### config.mk
export PLATFORM = asap7
export DESIGN_NAME = mult_div_unit
export DESIGN_NICKNAME = d
export VERILOG_FILES = /design/src/rtl/mdu_pkg.sv /design/src/rtl/mdu_div_step.sv /design/src/rtl/mult_div_unit.sv
export SDC_FILE = /design/constraint.sdc
export NUM_CORES = 1
export LEC_CHECK = 0
export BUFFER_PORTS_ARGS = -buffer_cell BUFx3_ASAP7_75t_R
export CAP_MARGIN = 20
export CORE_MARGIN = 3
export CORE_UTILIZATION = 57
export CORNER = WC
export CTS_CLUSTER_SIZE = 25
export DETAILED_ROUTE_END_ITERATION = 8
export PLACE_DENSITY = 0.84
export SLEW_MARGIN = 20
export SYNTH_ARGS = -nofsm -noshare
export SYNTH_HDL_FRONTEND = slang
export SYNTH_SLANG_ARGS = --single-unit
### constraint.sdc
# times in ps, capacitances in fF
create_clock -name clk -period 3610 [get_ports clk]
set_input_delay 361 -clock clk [delete_from_list [all_inputs] [get_ports clk]]
set_output_delay 361 -clock clk [all_outputs]
set_load 1 [all_outputs]
### src/rtl/mdu_pkg.sv
// mdu_pkg: shared constants for the multiply/divide unit.
//   - MDU_WIDTH     : default operand width
//   - OP_*          : op encodings driven on the op port
//   - mdu_state_e   : FSM states (IDLE, CALC, FIX)
//   - op_is_signed  : helper decoding signedness from op
package mdu_pkg;

   localparam int unsigned MDU_WIDTH = 32;

   localparam logic [1:0] OP_MULT  = 2'b00;
   localparam logic [1:0] OP_MULTU = 2'b01;
   localparam logic [1:0] OP_DIV   = 2'b10;
   localparam logic [1:0] OP_DIVU  = 2'b11;

   typedef enum logic [1:0] {
      ST_IDLE = 2'b00,
      ST_CALC = 2'b01,
      ST_FIX  = 2'b10
   } mdu_state_e;

   // Signed ops have op[0] clear (MULT, DIV)
   function automatic logic op_is_signed(input logic [1:0] op);
      return ~op[0];
   endfunction

endpackage

### src/rtl/mdu_div_step.sv
// mdu_div_step: one combinational restoring-division step.
// Ports:
//   rem_i     - current partial remainder (always < divisor)
//   dbit_i    - next dividend bit shifted in
//   divisor_i - divisor magnitude
//   rem_o     - next partial remainder
//   q_o       - quotient bit produced by this step
module mdu_div_step
   import mdu_pkg::*;
#(
   parameter int unsigned WIDTH = MDU_WIDTH
) (
   input  logic [WIDTH-1:0] rem_i,
   input  logic             dbit_i,
   input  logic [WIDTH-1:0] divisor_i,
   output logic [WIDTH-1:0] rem_o,
   output logic             q_o
);

   logic [WIDTH:0] shifted;
   logic [WIDTH:0] trial;

   // Trial subtract; a borrow into the top bit means the divisor did not fit
   always_comb begin
      shifted = {rem_i, dbit_i};
      trial   = shifted - {1'b0, divisor_i};
      q_o     = ~trial[WIDTH];
      rem_o   = q_o ? trial[WIDTH-1:0] : shifted[WIDTH-1:0];
   end

endmodule

### src/rtl/mult_div_unit.sv
// mult_div_unit: iterative MIPS MULT/MULTU/DIV/DIVU unit owning HI/LO.
// Optional feature macro: MDU_FAST_MULT_EN (single-cycle multiplier,
// multiplies skip CALC; divides stay iterative).
// Ports:
//   clk, reset      - clock, asynchronous active-high reset
//   start, op, a, b - launch request (sampled only in IDLE), opcode, operands
//   hi_we, lo_we    - MTHI/MTLO strobes, honoured only in IDLE
//   wdata           - MTHI/MTLO data
//   busy            - operation in flight (for hazard stalls)
//   done            - one-cycle pulse when HI/LO take a result
//   hi, lo          - architectural HI/LO registers
module mult_div_unit
   import mdu_pkg::*;
#(
   parameter int unsigned WIDTH = MDU_WIDTH
) (
   input  logic             clk,
   input  logic             reset,
   input  logic             start,
   input  logic [1:0]       op,
   input  logic [WIDTH-1:0] a,
   input  logic [WIDTH-1:0] b,
   input  logic             hi_we,
   input  logic             lo_we,
   input  logic [WIDTH-1:0] wdata,
   output logic             busy,
   output logic             done,
   output logic [WIDTH-1:0] hi,
   output logic [WIDTH-1:0] lo
);

   localparam int unsigned W2 = 2 * WIDTH;
   localparam int unsigned CW = $clog2(WIDTH + 1);

   mdu_state_e       state_q, state_d;
   logic [CW-1:0]    cnt_q, cnt_d;
   logic             is_div_q, is_div_d;
   logic [WIDTH-1:0] mag_a_q, mag_a_d;
   logic [WIDTH-1:0] mag_b_q, mag_b_d;
   logic [WIDTH-1:0] a_orig_q, a_orig_d;
   logic             neg_q, neg_d;
   logic             rem_neg_q, rem_neg_d;
   logic             dz_q, dz_d;
   logic [W2-1:0]    acc_q, acc_d;
   logic             busy_q, busy_d;
   logic             done_q, done_d;
   logic [WIDTH-1:0] hi_q, hi_d;
   logic [WIDTH-1:0] lo_q, lo_d;

   logic             a_neg, b_neg;
   logic [WIDTH:0]   mul_sum;
   logic [W2-1:0]    mul_next;
   logic [W2-1:0]    div_next;
   logic [W2-1:0]    prod_fix;
   logic [WIDTH-1:0] quo_fix, rem_fix;
   logic [WIDTH-1:0] step_rem;
   logic             step_q;

   // Divide step works on acc = {partial remainder, remaining dividend bits}
   mdu_div_step #(.WIDTH(WIDTH)) u_div_step (
      .rem_i     (acc_q[W2-1:WIDTH]),
      .dbit_i    (acc_q[WIDTH-1]),
      .divisor_i (mag_b_q),
      .rem_o     (step_rem),
      .q_o       (step_q)
   );

   // Next-state, datapath and output logic
   always_comb begin
      state_d   = state_q;
      cnt_d     = cnt_q;
      is_div_d  = is_div_q;
      mag_a_d   = mag_a_q;
      mag_b_d   = mag_b_q;
      a_orig_d  = a_orig_q;
      neg_d     = neg_q;
      rem_neg_d = rem_neg_q;
      dz_d      = dz_q;
      acc_d     = acc_q;
      done_d    = 1'b0;
      hi_d      = hi_q;
      lo_d      = lo_q;

      a_neg = op_is_signed(op) & a[WIDTH-1];
      b_neg = op_is_signed(op) & b[WIDTH-1];

      // Shift-add multiply: acc = {partial product, unconsumed multiplier}
      mul_sum  = {1'b0, acc_q[W2-1:WIDTH]} + ({1'b0, mag_a_q} & {(WIDTH+1){acc_q[0]}});
      mul_next = {mul_sum, acc_q[WIDTH-1:1]};
      div_next = {step_rem, acc_q[WIDTH-2:0], step_q};

      prod_fix = neg_q     ? (~acc_q + W2'(1))                 : acc_q;
      quo_fix  = neg_q     ? (~acc_q[WIDTH-1:0] + WIDTH'(1))   : acc_q[WIDTH-1:0];
      rem_fix  = rem_neg_q ? (~acc_q[W2-1:WIDTH] + WIDTH'(1))  : acc_q[W2-1:WIDTH];

      case (state_q)
         ST_IDLE: begin
            if (hi_we) hi_d = wdata;
            if (lo_we) lo_d = wdata;
            if (start) begin
               is_div_d  = op[1];
               mag_a_d   = a_neg ? (~a + WIDTH'(1)) : a;
               mag_b_d   = b_neg ? (~b + WIDTH'(1)) : b;
               a_orig_d  = a;
               neg_d     = a_neg ^ b_neg;
               rem_neg_d = a_neg;
               dz_d      = op[1] & (b == '0);
               acc_d     = {WIDTH'(0), (op[1] ? mag_a_d : mag_b_d)};
               cnt_d     = CW'(WIDTH);
               state_d   = ST_CALC;
`ifdef MDU_FAST_MULT_EN
               // Fast multiply: one FIX cycle to form the product, one to write it
               if (!op[1]) begin
                  cnt_d   = CW'(1);
                  state_d = ST_FIX;
               end
`endif
            end
         end

         ST_CALC: begin
            if (cnt_q == '0) begin
               state_d = ST_FIX;
            end else begin
               acc_d = is_div_q ? div_next : mul_next;
               cnt_d = cnt_q - CW'(1);
            end
         end

         ST_FIX: begin
            if (cnt_q != '0) begin
               cnt_d = cnt_q - CW'(1);
`ifdef MDU_FAST_MULT_EN
               acc_d = W2'(mag_a_q) * W2'(mag_b_q);
`endif
            end else begin
               state_d = ST_IDLE;
               done_d  = 1'b1;
               if (!is_div_q) begin
                  hi_d = prod_fix[W2-1:WIDTH];
                  lo_d = prod_fix[WIDTH-1:0];
               end else if (dz_q) begin
                  hi_d = a_orig_q;
                  lo_d = '1;
               end else begin
                  hi_d = rem_fix;
                  lo_d = quo_fix;
               end
            end
         end

         default: state_d = ST_IDLE;
      endcase

      // busy rises one edge after launch and drops with the writeback edge
      busy_d = (state_q != ST_IDLE) && (state_d != ST_IDLE);
   end

   // State and datapath registers
   always_ff @(posedge clk or posedge reset) begin
      if (reset) begin
         state_q   <= ST_IDLE;
         cnt_q     <= '0;
         is_div_q  <= 1'b0;
         mag_a_q   <= '0;
         mag_b_q   <= '0;
         a_orig_q  <= '0;
         neg_q     <= 1'b0;
         rem_neg_q <= 1'b0;
         dz_q      <= 1'b0;
         acc_q     <= '0;
         busy_q    <= 1'b0;
         done_q    <= 1'b0;
         hi_q      <= '0;
         lo_q      <= '0;
      end else begin
         state_q   <= state_d;
         cnt_q     <= cnt_d;
         is_div_q  <= is_div_d;
         mag_a_q   <= mag_a_d;
         mag_b_q   <= mag_b_d;
         a_orig_q  <= a_orig_d;
         neg_q     <= neg_d;
         rem_neg_q <= rem_neg_d;
         dz_q      <= dz_d;
         acc_q     <= acc_d;
         busy_q    <= busy_d;
         done_q    <= done_d;
         hi_q      <= hi_d;
         lo_q      <= lo_d;
      end
   end

   assign busy = busy_q;
   assign done = done_q;
   assign hi   = hi_q;
   assign lo   = lo_q;

endmodule

==> results of run 1 <==
[through the flow]
stage               setup WS, ps  instance area (sq um)
finish                      2629                  352.9
global route                2624                  352.9
CTS                         2640                  350.1
detailed placement          2517                  343.7
global placement            2524                  343.7
floorplan                   2099                  336.4
[logic make-up (layout without fill, tap and decap cells)]
group	count (synthesis)	in the layout	synth area share, %
adders and majority gates	37	37	1.534
other	1	237	0.01342
buffers and inverters	400	431	7.289
AOI/OAI and AO/OA	797	797	27.31
and+or+nand+nor	834	834	23.16
xor gates and xnor gates	267	267	13.13
DFF	237	237	27.56
[per-layer routing]
metal / wire length [um] / vias to the layer above / track usage (%) / share of wire, %
M5: 447 / 4 / 3.279 / 5.0
M4: 1412 / 317 / 3.535 / 16
M1: - / 9240 / - / -
M6: 0 / 0 / 0 / 0
M7: 0 / - / 0 / 0
M3: 4494 / 2582 / 24.07 / 50
M2: 2589 / 14230 / 24.19 / 29
[cell type report]
cell class              count  area share [%]
multi-input cells        1935           60.19
well taps                 174           1.438
clock buffers              22           1.595
inverters                 185           2.318
repair buffers            218           5.838
flip-flops and latches    237           25.46
clock inverters             6          0.2231
tie cells                 237           2.938
[critical path, cell delays in order]
cell and delay [ps]:
BUFx3 29, OR4x1 75, OR5x1 98, OR5x1 120, OR5x1 104, OR4x1 78, OR3x1 60, NAND2x1 23
XNOR2x2 47, AO221x1 40, OA21x2 32
[registers in the layout, indices dropped and copies added (netlist names)]
signal	cells
done	1
mag_a_q	32
neg_q	1
dz_q	1
acc_q	64
busy	1
hi	32
cnt_q	6
state_q	2
rem_neg_q	1
lo	32
is_div_q	1
mag_b_q	32
a_orig_q	31
[cells in the final DEF (no fill, tap or decap), types with 35 or more instances in the layout]
cell         instances
TIEHIx1            237
AO21x1             250
MAJx2               35
AND3x1              90
BUFx3              173
AOI21x1             48
OA21x2             220
INVx1              182
OA211x2             95
XNOR2x2            231
NAND2x1            164
AND2x2             149
DFFASRHQNx1        237
NOR2x1             111
OR2x2               97
AND4x1              40
AO221x1             42
OR3x1              113
XOR2x2              36
[power by group through the flow]
| stage | combinational, W | clock [W] | sequential [W] |
|---|---|---|---|
| final | 0.000110 | 0.0000501 | 0.0000683 |
| after detailed placement | 0.000108 | 0 | 0.0000691 |
| after global placement | 0.000106 | 0 | 0.0000689 |
| after global routing | 0.000114 | 0.0000517 | 0.0000688 |
| after CTS | 0.000108 | 0.0000498 | 0.0000682 |
| after floorplan | 0.0000951 | 0 | 0.0000648 |
[worst paths after layout]
kind,start,to,slack [ps],cells after the start
worst max-delay path,a[0],acc_q[30]$_DFFE_PP0P_,2629,11
min in group asynchronous,reset,a_orig_q[25]$_DFFE_PP0P_,277,2
worst max register to register,acc_q[0]$_DFFE_PP0P_,acc_q[58]$_DFFE_PP0P_,2648,13
worst min-delay path,hi[5]$_DFFE_PP0P_,hi[5]$_DFFE_PP0P_,86,1
worst min register to register,hi[5]$_DFFE_PP0P_,hi[5]$_DFFE_PP0P_,86,1
max in group asynchronous,reset,lo[18]$_DFFE_PP0P_,2946,7
==> reports/metrics.yaml, run 1 <==
status: "finished clean"
clock-sinks: 237
port_buffers: 168
cp-end-kind: "flip-flop"
yosys.area.top_type_share_pct: 27.56
antenna_left: 0
seq_power_share_pct: 29.9
numCtsBuffers: 16
grt_pass1_wl_um: 13160
cts_root_buf: "BUFx8"
place_congestion: 0.6393
drcViolationCount: 0
powerDensity_mw_per_mm2: 647.7
insertion_delay_ps: 131
dpl.hpwl_um: 6842
leakage_nw: 3748
async_reset_ff_share_pct: 100.0
drtIter0Drc: 775
maxCapViolCount: 0
die_w_um: 29.92
cts_setup_buffers: 0
power_frac_comb_pct: 48.2
crit_arrival_ps: 1071
fin_crit_sh_pct: 27.17
die_height_um: 29.92
rsz0062_at_grt: "false"
start_util_pct: 58.15
post_cts_resized: 0
grt_max_degree: 82
slew_viol_final: 0
ys_seq_area_share_pct: 27.56
htreeDepth: 1
p_total_w: 0.0002285
clk_pin_slew_ps: 22
regArea_sq_um: 89.84
ys.flop_type: "DFFASRHQNx1"
rows: 87
placed_cells: 2974
p_clk_share_pct: 21.9
slew-limit-headroom_pct: 19.22
core_sq_um: 560.7
whs_ps: 85.96
multi_input_area_sq_um: 212.4
ys_types: 39
routed_via_density: 8.751
diodes: 0
vdd_drop_max_mv: 0.3541
fin_cells: 3014
yosysTopAreaCell: "DFFASRHQNx1"
avgSynthCellArea_sq_um: 0.1267
critPathKind: "in -> reg"
drive_above_1_share_pct: 41.80
fill_cells: 2755
pin_count: 169
syn_area_sq_um: 326.0
p_sw_share_pct: 36.65
finalHoldViolCount: 0
skew_ps: 16.69
netSwitchingPower_w: 0.00008377
routed_wl_um: 8943
p_int_w: 0.0001410
wl_per_cell_um: 2.967
area_delta_synth_final_pct: 8.228
finalSetupTns_ps: 0
synth_warnings: 1
synth_area_leaders: "DFFASRHQNx1 (28%), XNOR2x2 (11%), OA21x2 (6.9%)"
ys_seq_elements: 237
hold_path_class: "reg -> reg"
cp.required_ps: 3700
setup_viol: 0
cp-start-kind: "input port"
grt_pass1_vias: 22970
finish.utilization_pct: 62.94
finalCriticalPeriod_ps: 981.0
die_area_sq_um: 895.0
holdBufCountCts: 0
synth_cells: 2573
vias: 26380
yosysMostFrequentCell: "AO21x1"
dr.pass1.iters: 4
grt_util_all_layers_pct: 11.37
tightest_slew_ps: 258.5
nNetsFinal: 2935
cts.path.max_buffers: 3
synth_common_cells: "AO21x1 (250), DFFASRHQNx1 (237), XNOR2x2 (231), OA21x2 (220), BUFx2 (215)"
cp_max_fo: 8
overflow: 0
tritoncts: "built"
max_freq_mhz: 1019
(Power assumes the default switching activity.)
==> run 2: changes to the inputs <==
CORE_UTILIZATION = 56   (was 57)
PLACE_DENSITY = 0.85   (was 0.84)
clock period = 847 ps   (was 3610 ps; I/O delays follow)
==> run 2 against run 1 <==
Net effect: critical path depth grew 2; via count grew 3.5%; wire length grew 3.3%; cell area grew 1.4%; sequential power grew to 4.1 times the previous value; non-clock buffer count grew 79; die area grew 1.4%; clock-buffer cell count shrank 3; final cell count grew 2.7%; power grew to 4.2 times the previous value; first-iteration DRC count grew 12%; register-to-register slack lost 2600 ps; critical endpoint is now acc_q[53]$_DFFE_PP0P_; largest cell class unchanged.
==> reports/metrics.yaml, run 2 (same netlist as run 1, synthesis figures left out) <==
powerDensity_mw_per_mm2: 2707  # +320%
p_int_w: 0.0006019  # +330%
maxCapViolCount: 0  # unchanged
p_clk_share_pct: 21.7  # -0.2 points
drtIter0Drc: 868  # +12%
area_delta_synth_final_pct: 9.695
pin_count: 169  # unchanged
placed_cells: 3033  # +2.0%
largest_register_ffs: 64  # unchanged
insertion_delay_ps: 127  # -4 ps
setup_ws_ps: 41.14  # -2588 ps
fin_cells: 3094  # +2.7%
port_buffers: 168  # unchanged
vdd_drop_max_mv: 1.524  # +330%
nNetsFinal: 3014  # +2.7%
netSwitchingPower_w: 0.0003623  # +330%
routed_wl_um: 9234  # +3.3%
clk_pin_slew_ps: 23  # about the same
rsz0062_at_grt: "false"
reg2reg_from: "mag_b_q[0]$_DFFE_PP0P_"
crit_start: "mag_b_q[0]$_DFFE_PP0P_"
max_freq_mhz: 1241
die_w_um: 30.13  # +0.71%
power_frac_comb_pct: 49.3  # +1.1 points
cts.path.max_buffers: 3  # unchanged
finalHoldViolCount: 0  # unchanged
drive_above_1_share_pct: 43.35  # +1.6 points
start_util_pct: 56.98  # -1.2 points
clock-sinks: 237  # unchanged
finalCriticalPeriod_ps: 805.9
wl_per_cell_um: 2.984  # +0.58%
routed_via_density: 8.821  # +0.79%
setup_viol: 0  # unchanged
min_from: "a[13]"
skew_ps: 13.36  # -3.323 ps
overflow: 0  # unchanged
dpl.hpwl_um: 7093  # +3.7%
grt_pass1_vias: 23350  # +1.6%
numCtsBuffers: 16  # unchanged
vias: 27290  # +3.5%
crit_arrival_ps: 893  # -177 ps
cp-end-kind: "flip-flop"
diodes: 0  # unchanged
slew-limit-headroom_pct: 25.54  # +6.3 points
leakage_nw: 3823  # +2.0%
p_sw_share_pct: 37.43  # +0.78 points
antenna_left: 0  # unchanged
hold_path_class: "in -> reg"
place_congestion: 0.6593  # +3.1%
slew_viol_final: 0  # unchanged
status: "finished clean"
regMostFlops: "acc_q"
finish.utilization_pct: 62.50  # -0.44 points
cp-start-kind: "flip-flop"
grt_util_all_layers_pct: 11.55  # +0.18 points
final_cell_mix: "AO21x1 (250), DFFASRHQNx1 (237), TIEHIx1 (237)"
htreeDepth: 1  # unchanged
grt_max_degree: 84  # +2.4%
dr.pass1.iters: 4  # unchanged
layout_commonest_cell: "AO21x1"
drcViolationCount: 0  # unchanged
rows: 88  # +1.1%
cp_max_fo: 30  # +22
dp_slack_ps: 63.72  # -2454 ps
critPathKind: "reg -> reg"
finalSetupTns_ps: 0  # unchanged
cts_setup_buffers: 0  # unchanged
grt_pass1_wl_um: 13420  # +2.0%
core_sq_um: 572.2  # +2.1%
cts_root_buf: "BUFx8"
seq_power_share_pct: 29.0  # -0.9 points
p_total_w: 0.0009680  # +320%
die_area_sq_um: 907.8  # +1.4%
fin_crit_sh_pct: 95.14
cp.required_ps: 934  # -2765 ps
die_height_um: 30.13  # +0.71%
tightest_slew_ps: 238.3  # -20.23 ps
tritoncts: "built"
[run 2: area by class of cell]
cell class | instances | area (sq um)
fill | 2729 | 214.6
multi-input combinational | 1935 | 212.4
sequential | 237 | 89.84
timing repair buffer | 297 | 25.56
tie | 237 | 10.37
inverter | 185 | 8.209
clock buffer | 19 | 5.395
tap | 176 | 5.132
clock inverter | 8 | 0.7582
[run 2: final timing paths]
kind / to / depth (start not counted) / slack (ps)
hold reg to reg: hi[7]$_DFFE_PP0P_ / 1 / 85
setup reg to reg: acc_q[53]$_DFFE_PP0P_ / 13 / 41
hold / removal: a_orig_q[13]$_DFFE_PP0P_ / 2 / 4
min in group asynchronous: hi[26]$_DFFE_PP0P_ / 3 / 18
setup / recovery: acc_q[53]$_DFFE_PP0P_ / 13 / 41
max in group asynchronous: lo[13]$_DFFE_PP0P_ / 4 / 568
[run 2: critical path, stage by stage (launching register included)]
cell and delay [ps]:
DFFASRHQNx1 101, INVx1 34, AND2x2 40, FAx1 36, MAJx2 59, OA211x2 59
OA21x2 44, OA31x2 37, OR3x1 53, XNOR2x2 114, BUFx2 75, AND4x1 50
OA21x2 33, OR2x2 28
[run 2: stage by stage]
step                      cell area, sq um  hold slack (ps)
final                                357.6            4.152
after global routing                 357.6           0.2401
after CTS                            356.2           0.2395
after detailed placement             348.3            84.70
after global placement               348.3            83.84
after floorplan                      337.6            80.30
[run 2: power groups by stage]
stage,clock network (W),registers (W),logic [W]
2_1_floorplan,0,0.000273,0.000398
3_3_place_gp,0,0.000283,0.000458
3_5_place_dp,0,0.000284,0.000464
4_1_cts,0.000211,0.000280,0.000467
5_1_grt,0.000220,0.000282,0.000490
6_report,0.000211,0.000281,0.000477
[run 2: per-layer routing]
metal	vias up	wire [um]	GRT usage, %	part of all wire [%]
M4	288	1492	3.679	16
M3	2782	4659	24.75	50
M2	14820	2650	24.34	29
M7	-	0	0	0
M1	9397	-	-	-
M6	0	0	0	0
M5	2	431	3.152	4.7
[run 2: timing repair]
item / 4_1_cts / 5_1_grt
hold buffers: 23 / 4
gates resized for setup: 0 / 0
hold endpoints to repair: 39 / 4
==> run 3: changes to the inputs <==
CORE_UTILIZATION = 25   (was 56)
PLACE_DENSITY = 0.41   (was 0.85)
==> run 3 against run 2 <==
Net effect: flip-flop and latch count is the same; critical endpoint is now acc_q[58]$_DFFE_PP0P_; maximum frequency grew 2.3%; first-iteration DRC count shrank 17%; wire length grew 27%; clock skew increased by 0.55 ps.
==> reports/metrics.yaml, run 3 (same netlist as run 1, synthesis figures left out) <==
overflow: 0  # unchanged
largest_register_ffs: 64  # unchanged
tightest_slew_ps: 256.2  # +17.93 ps
finalCriticalPeriod_ps: 787.8  # -18.06 ps
fin_cells: 3288  # +6.3%
min_to: "hi[29]$_DFFE_PP0P_"
vias: 27050  # -0.88%
place_congestion: 0.5786  # -12%
maxCapViolCount: 0  # unchanged
dp_slack_ps: 41.30  # -22.42 ps
die_area_sq_mm: 0.001774  # +95%
cp-end-kind: "flip-flop"
grt_pass1_wl_um: 16220  # +21%
grt_util_all_layers_pct: 7.600  # -4.0 points
setup_ws_ps: 59.20  # +18.06 ps
worstReg2RegEnd: "acc_q[58]$_DFFE_PP0P_"
numCtsBuffers: 18  # +2
insertion_delay_ps: 132  # +5 ps
leakage_nw: 3889  # +1.7%
core_sq_mm: 0.001286  # +120%
routed_wl_um: 11760  # +27%
slew_viol_final: 0  # unchanged
slowest_delay_ps: 121  # +7 ps
die_w_um: 42.11  # +40%
start_util_pct: 25.36  # -32 points
htreeDepth: 1  # unchanged
reg2reg_from: "acc_q[0]$_DFFE_PP0P_"
cts.path.max_buffers: 3  # unchanged
r2r_cells: 11  # -2
min_from: "wdata[29]"
nNetsFinal: 3051  # +1.2%
antenna_left: 0  # unchanged
slowest_stage: "DFFASRHQNx1"
grt_pass1_vias: 23060  # -1.2%
layout_commonest_cell: "AO21x1"
placed_cells: 3217  # +6.1%
pin_count: 169  # unchanged
clk_pin_slew_ps: 23  # about the same
vdd_drop_max_mv: 1.119  # -27%
wl_per_cell_um: 3.576  # +20%
cp.required_ps: 939  # +5 ps
fill_cells: 5986  # +120%
grt_max_degree: 66  # -21%
status: "finished clean"
drtIter0Drc: 720  # -17%
skew_ps: 13.91  # +0.5472 ps
drive_above_1_share_pct: 44.10  # +0.75 points
diodes: 0  # unchanged
slew-limit-headroom_pct: 19.94  # -5.6 points
drcViolationCount: 0  # unchanged
cp-start-kind: "flip-flop"
dpl.hpwl_um: 9194  # +30%
area_delta_synth_final_pct: 12.07
routed_via_density: 8.227  # -6.7%
hold_path_class: "in -> reg"
fin_crit_sh_pct: 93.01  # -2.1 points
die_height_um: 42.11  # +40%
critPathKind: "reg -> reg"
rrSetupSlack_ps: 59  # +18 ps
port_buffers: 168  # unchanged
final_cell_mix: "AO21x1 (250), DFFASRHQNx1 (237), TIEHIx1 (237)"
powerDensity_mw_per_mm2: 2749  # +1.6%
hold_depth: 3  # +1
rsz0062_at_grt: "false"
rows: 132  # +50%
finalHoldViolCount: 0  # unchanged
max_freq_mhz: 1269  # +2.3%
finalSetupTns_ps: 0  # unchanged
crit_arrival_ps: 880  # -14 ps
clock-sinks: 237  # unchanged
cp_cell_sequence: "BUFx3 > BUFx6f > OR5x1 > AO33x2 > OR3x1 > AO31x2 > OA211x2 > OA21x2 > XNOR2x2 > AO221x1 > AO32x1"
tritoncts: "built"
dr.pass1.iters: 4  # unchanged
regMostFlops: "acc_q"
cp_max_fo: 44  # +47%
setup_viol: 0  # unchanged
cts_root_buf: "BUFx8"
[run 3: cell types whose count changed in the layout (fill, tap and decap cells not counted), moves of 2 or more]
cell / delta
INVx5: -3
BUFx4f: -4
INVx3: +5
BUFx16f: +2
INVx6: +2
INVx4: -2
BUFx5: +4
BUFx2: +34
BUFx6f: +2
[run 3: how the worst max path moves through the flow]
stage	startpoint	to	slack, ps	depth (start not counted)
after floorplan	acc_q[0]$_DFFE_PP0P_	acc_q[57]$_DFFE_PP0P_	-4	19
after global placement	a[0]	acc_q[30]$_DFFE_PP0P_	39	11
after detailed placement	a[0]	acc_q[30]$_DFFE_PP0P_	41	11
after CTS	mag_b_q[0]$_DFFE_PP0P_	acc_q[54]$_DFFE_PP0P_	60	13
after global routing	mag_b_q[0]$_DFFE_PP0P_	acc_q[54]$_DFFE_PP0P_	43	13
final	acc_q[0]$_DFFE_PP0P_	acc_q[58]$_DFFE_PP0P_	59	11
[run 3: where the power goes]
part | internal (W) | switching [W]
clock | 0.000123 | 0.000111
combinational | 0.000251 | 0.000232
sequential | 0.000246 | 0.0000373
total | 0.000620 | 0.000381
[run 3: worst max-delay path: cells and delay by family, from the launching register on]
family	cells	cell delay [ps]
xor gates and xnor gates	1	44
buffers and inverters	2	100
AOI/OAI and AO/OA	6	297
DFF	1	121
and+or+nand+nor	2	154
[run 3: final cells by class]
cell class                 instances  area [sq um]  share of cell area (%)
tap                              331         9.652                   2.641
inverter                         185         8.209                   2.246
timing repair buffer             332         28.01                   7.665
multi-input combinational       1935         212.4                   58.12
sequential                       237         89.84                   24.59
tie                              237         10.37                   2.837
clock inverter                    10        0.8748                  0.2394
clock buffer                      21         6.065                   1.660
[run 3: layer usage]
| metal | GRT usage, % | wire length, um |
|---|---|---|
| M4 | 1.767 | 847 |
| M7 | 0 | 0 |
| M2 | 17.86 | 4802 |
| M5 | 1.466 | 399 |
| M6 | 0 | 0 |
| M3 | 15.61 | 5709 |
[run 3: metrics by stage]
| step | cell area (sq um) | util (%) | power, W | hold slack (ps) |
|---|---|---|---|---|
| after global placement | 355.2 | 27.63 | 0.0007699 | 83.90 |
| after global routing | 365.4 | 28.42 | 0.001043 | 0.08733 |
| final | 365.4 | 28.42 | 0.001005 | 8.960 |
| after detailed placement | 355.2 | 27.63 | 0.0007709 | 84.71 |
| after CTS | 364.6 | 28.36 | 0.001009 | 0.3847 |
| after floorplan | 337.6 | - | 0.0006706 | 80.30 |
[run 3: repair_timing]
item | in CTS | in global routing
hold endpoints to repair | 69 | 9
hold buffers | 35 | 2
gates resized for setup | 0 | 0
setup buffers | 0 | 0
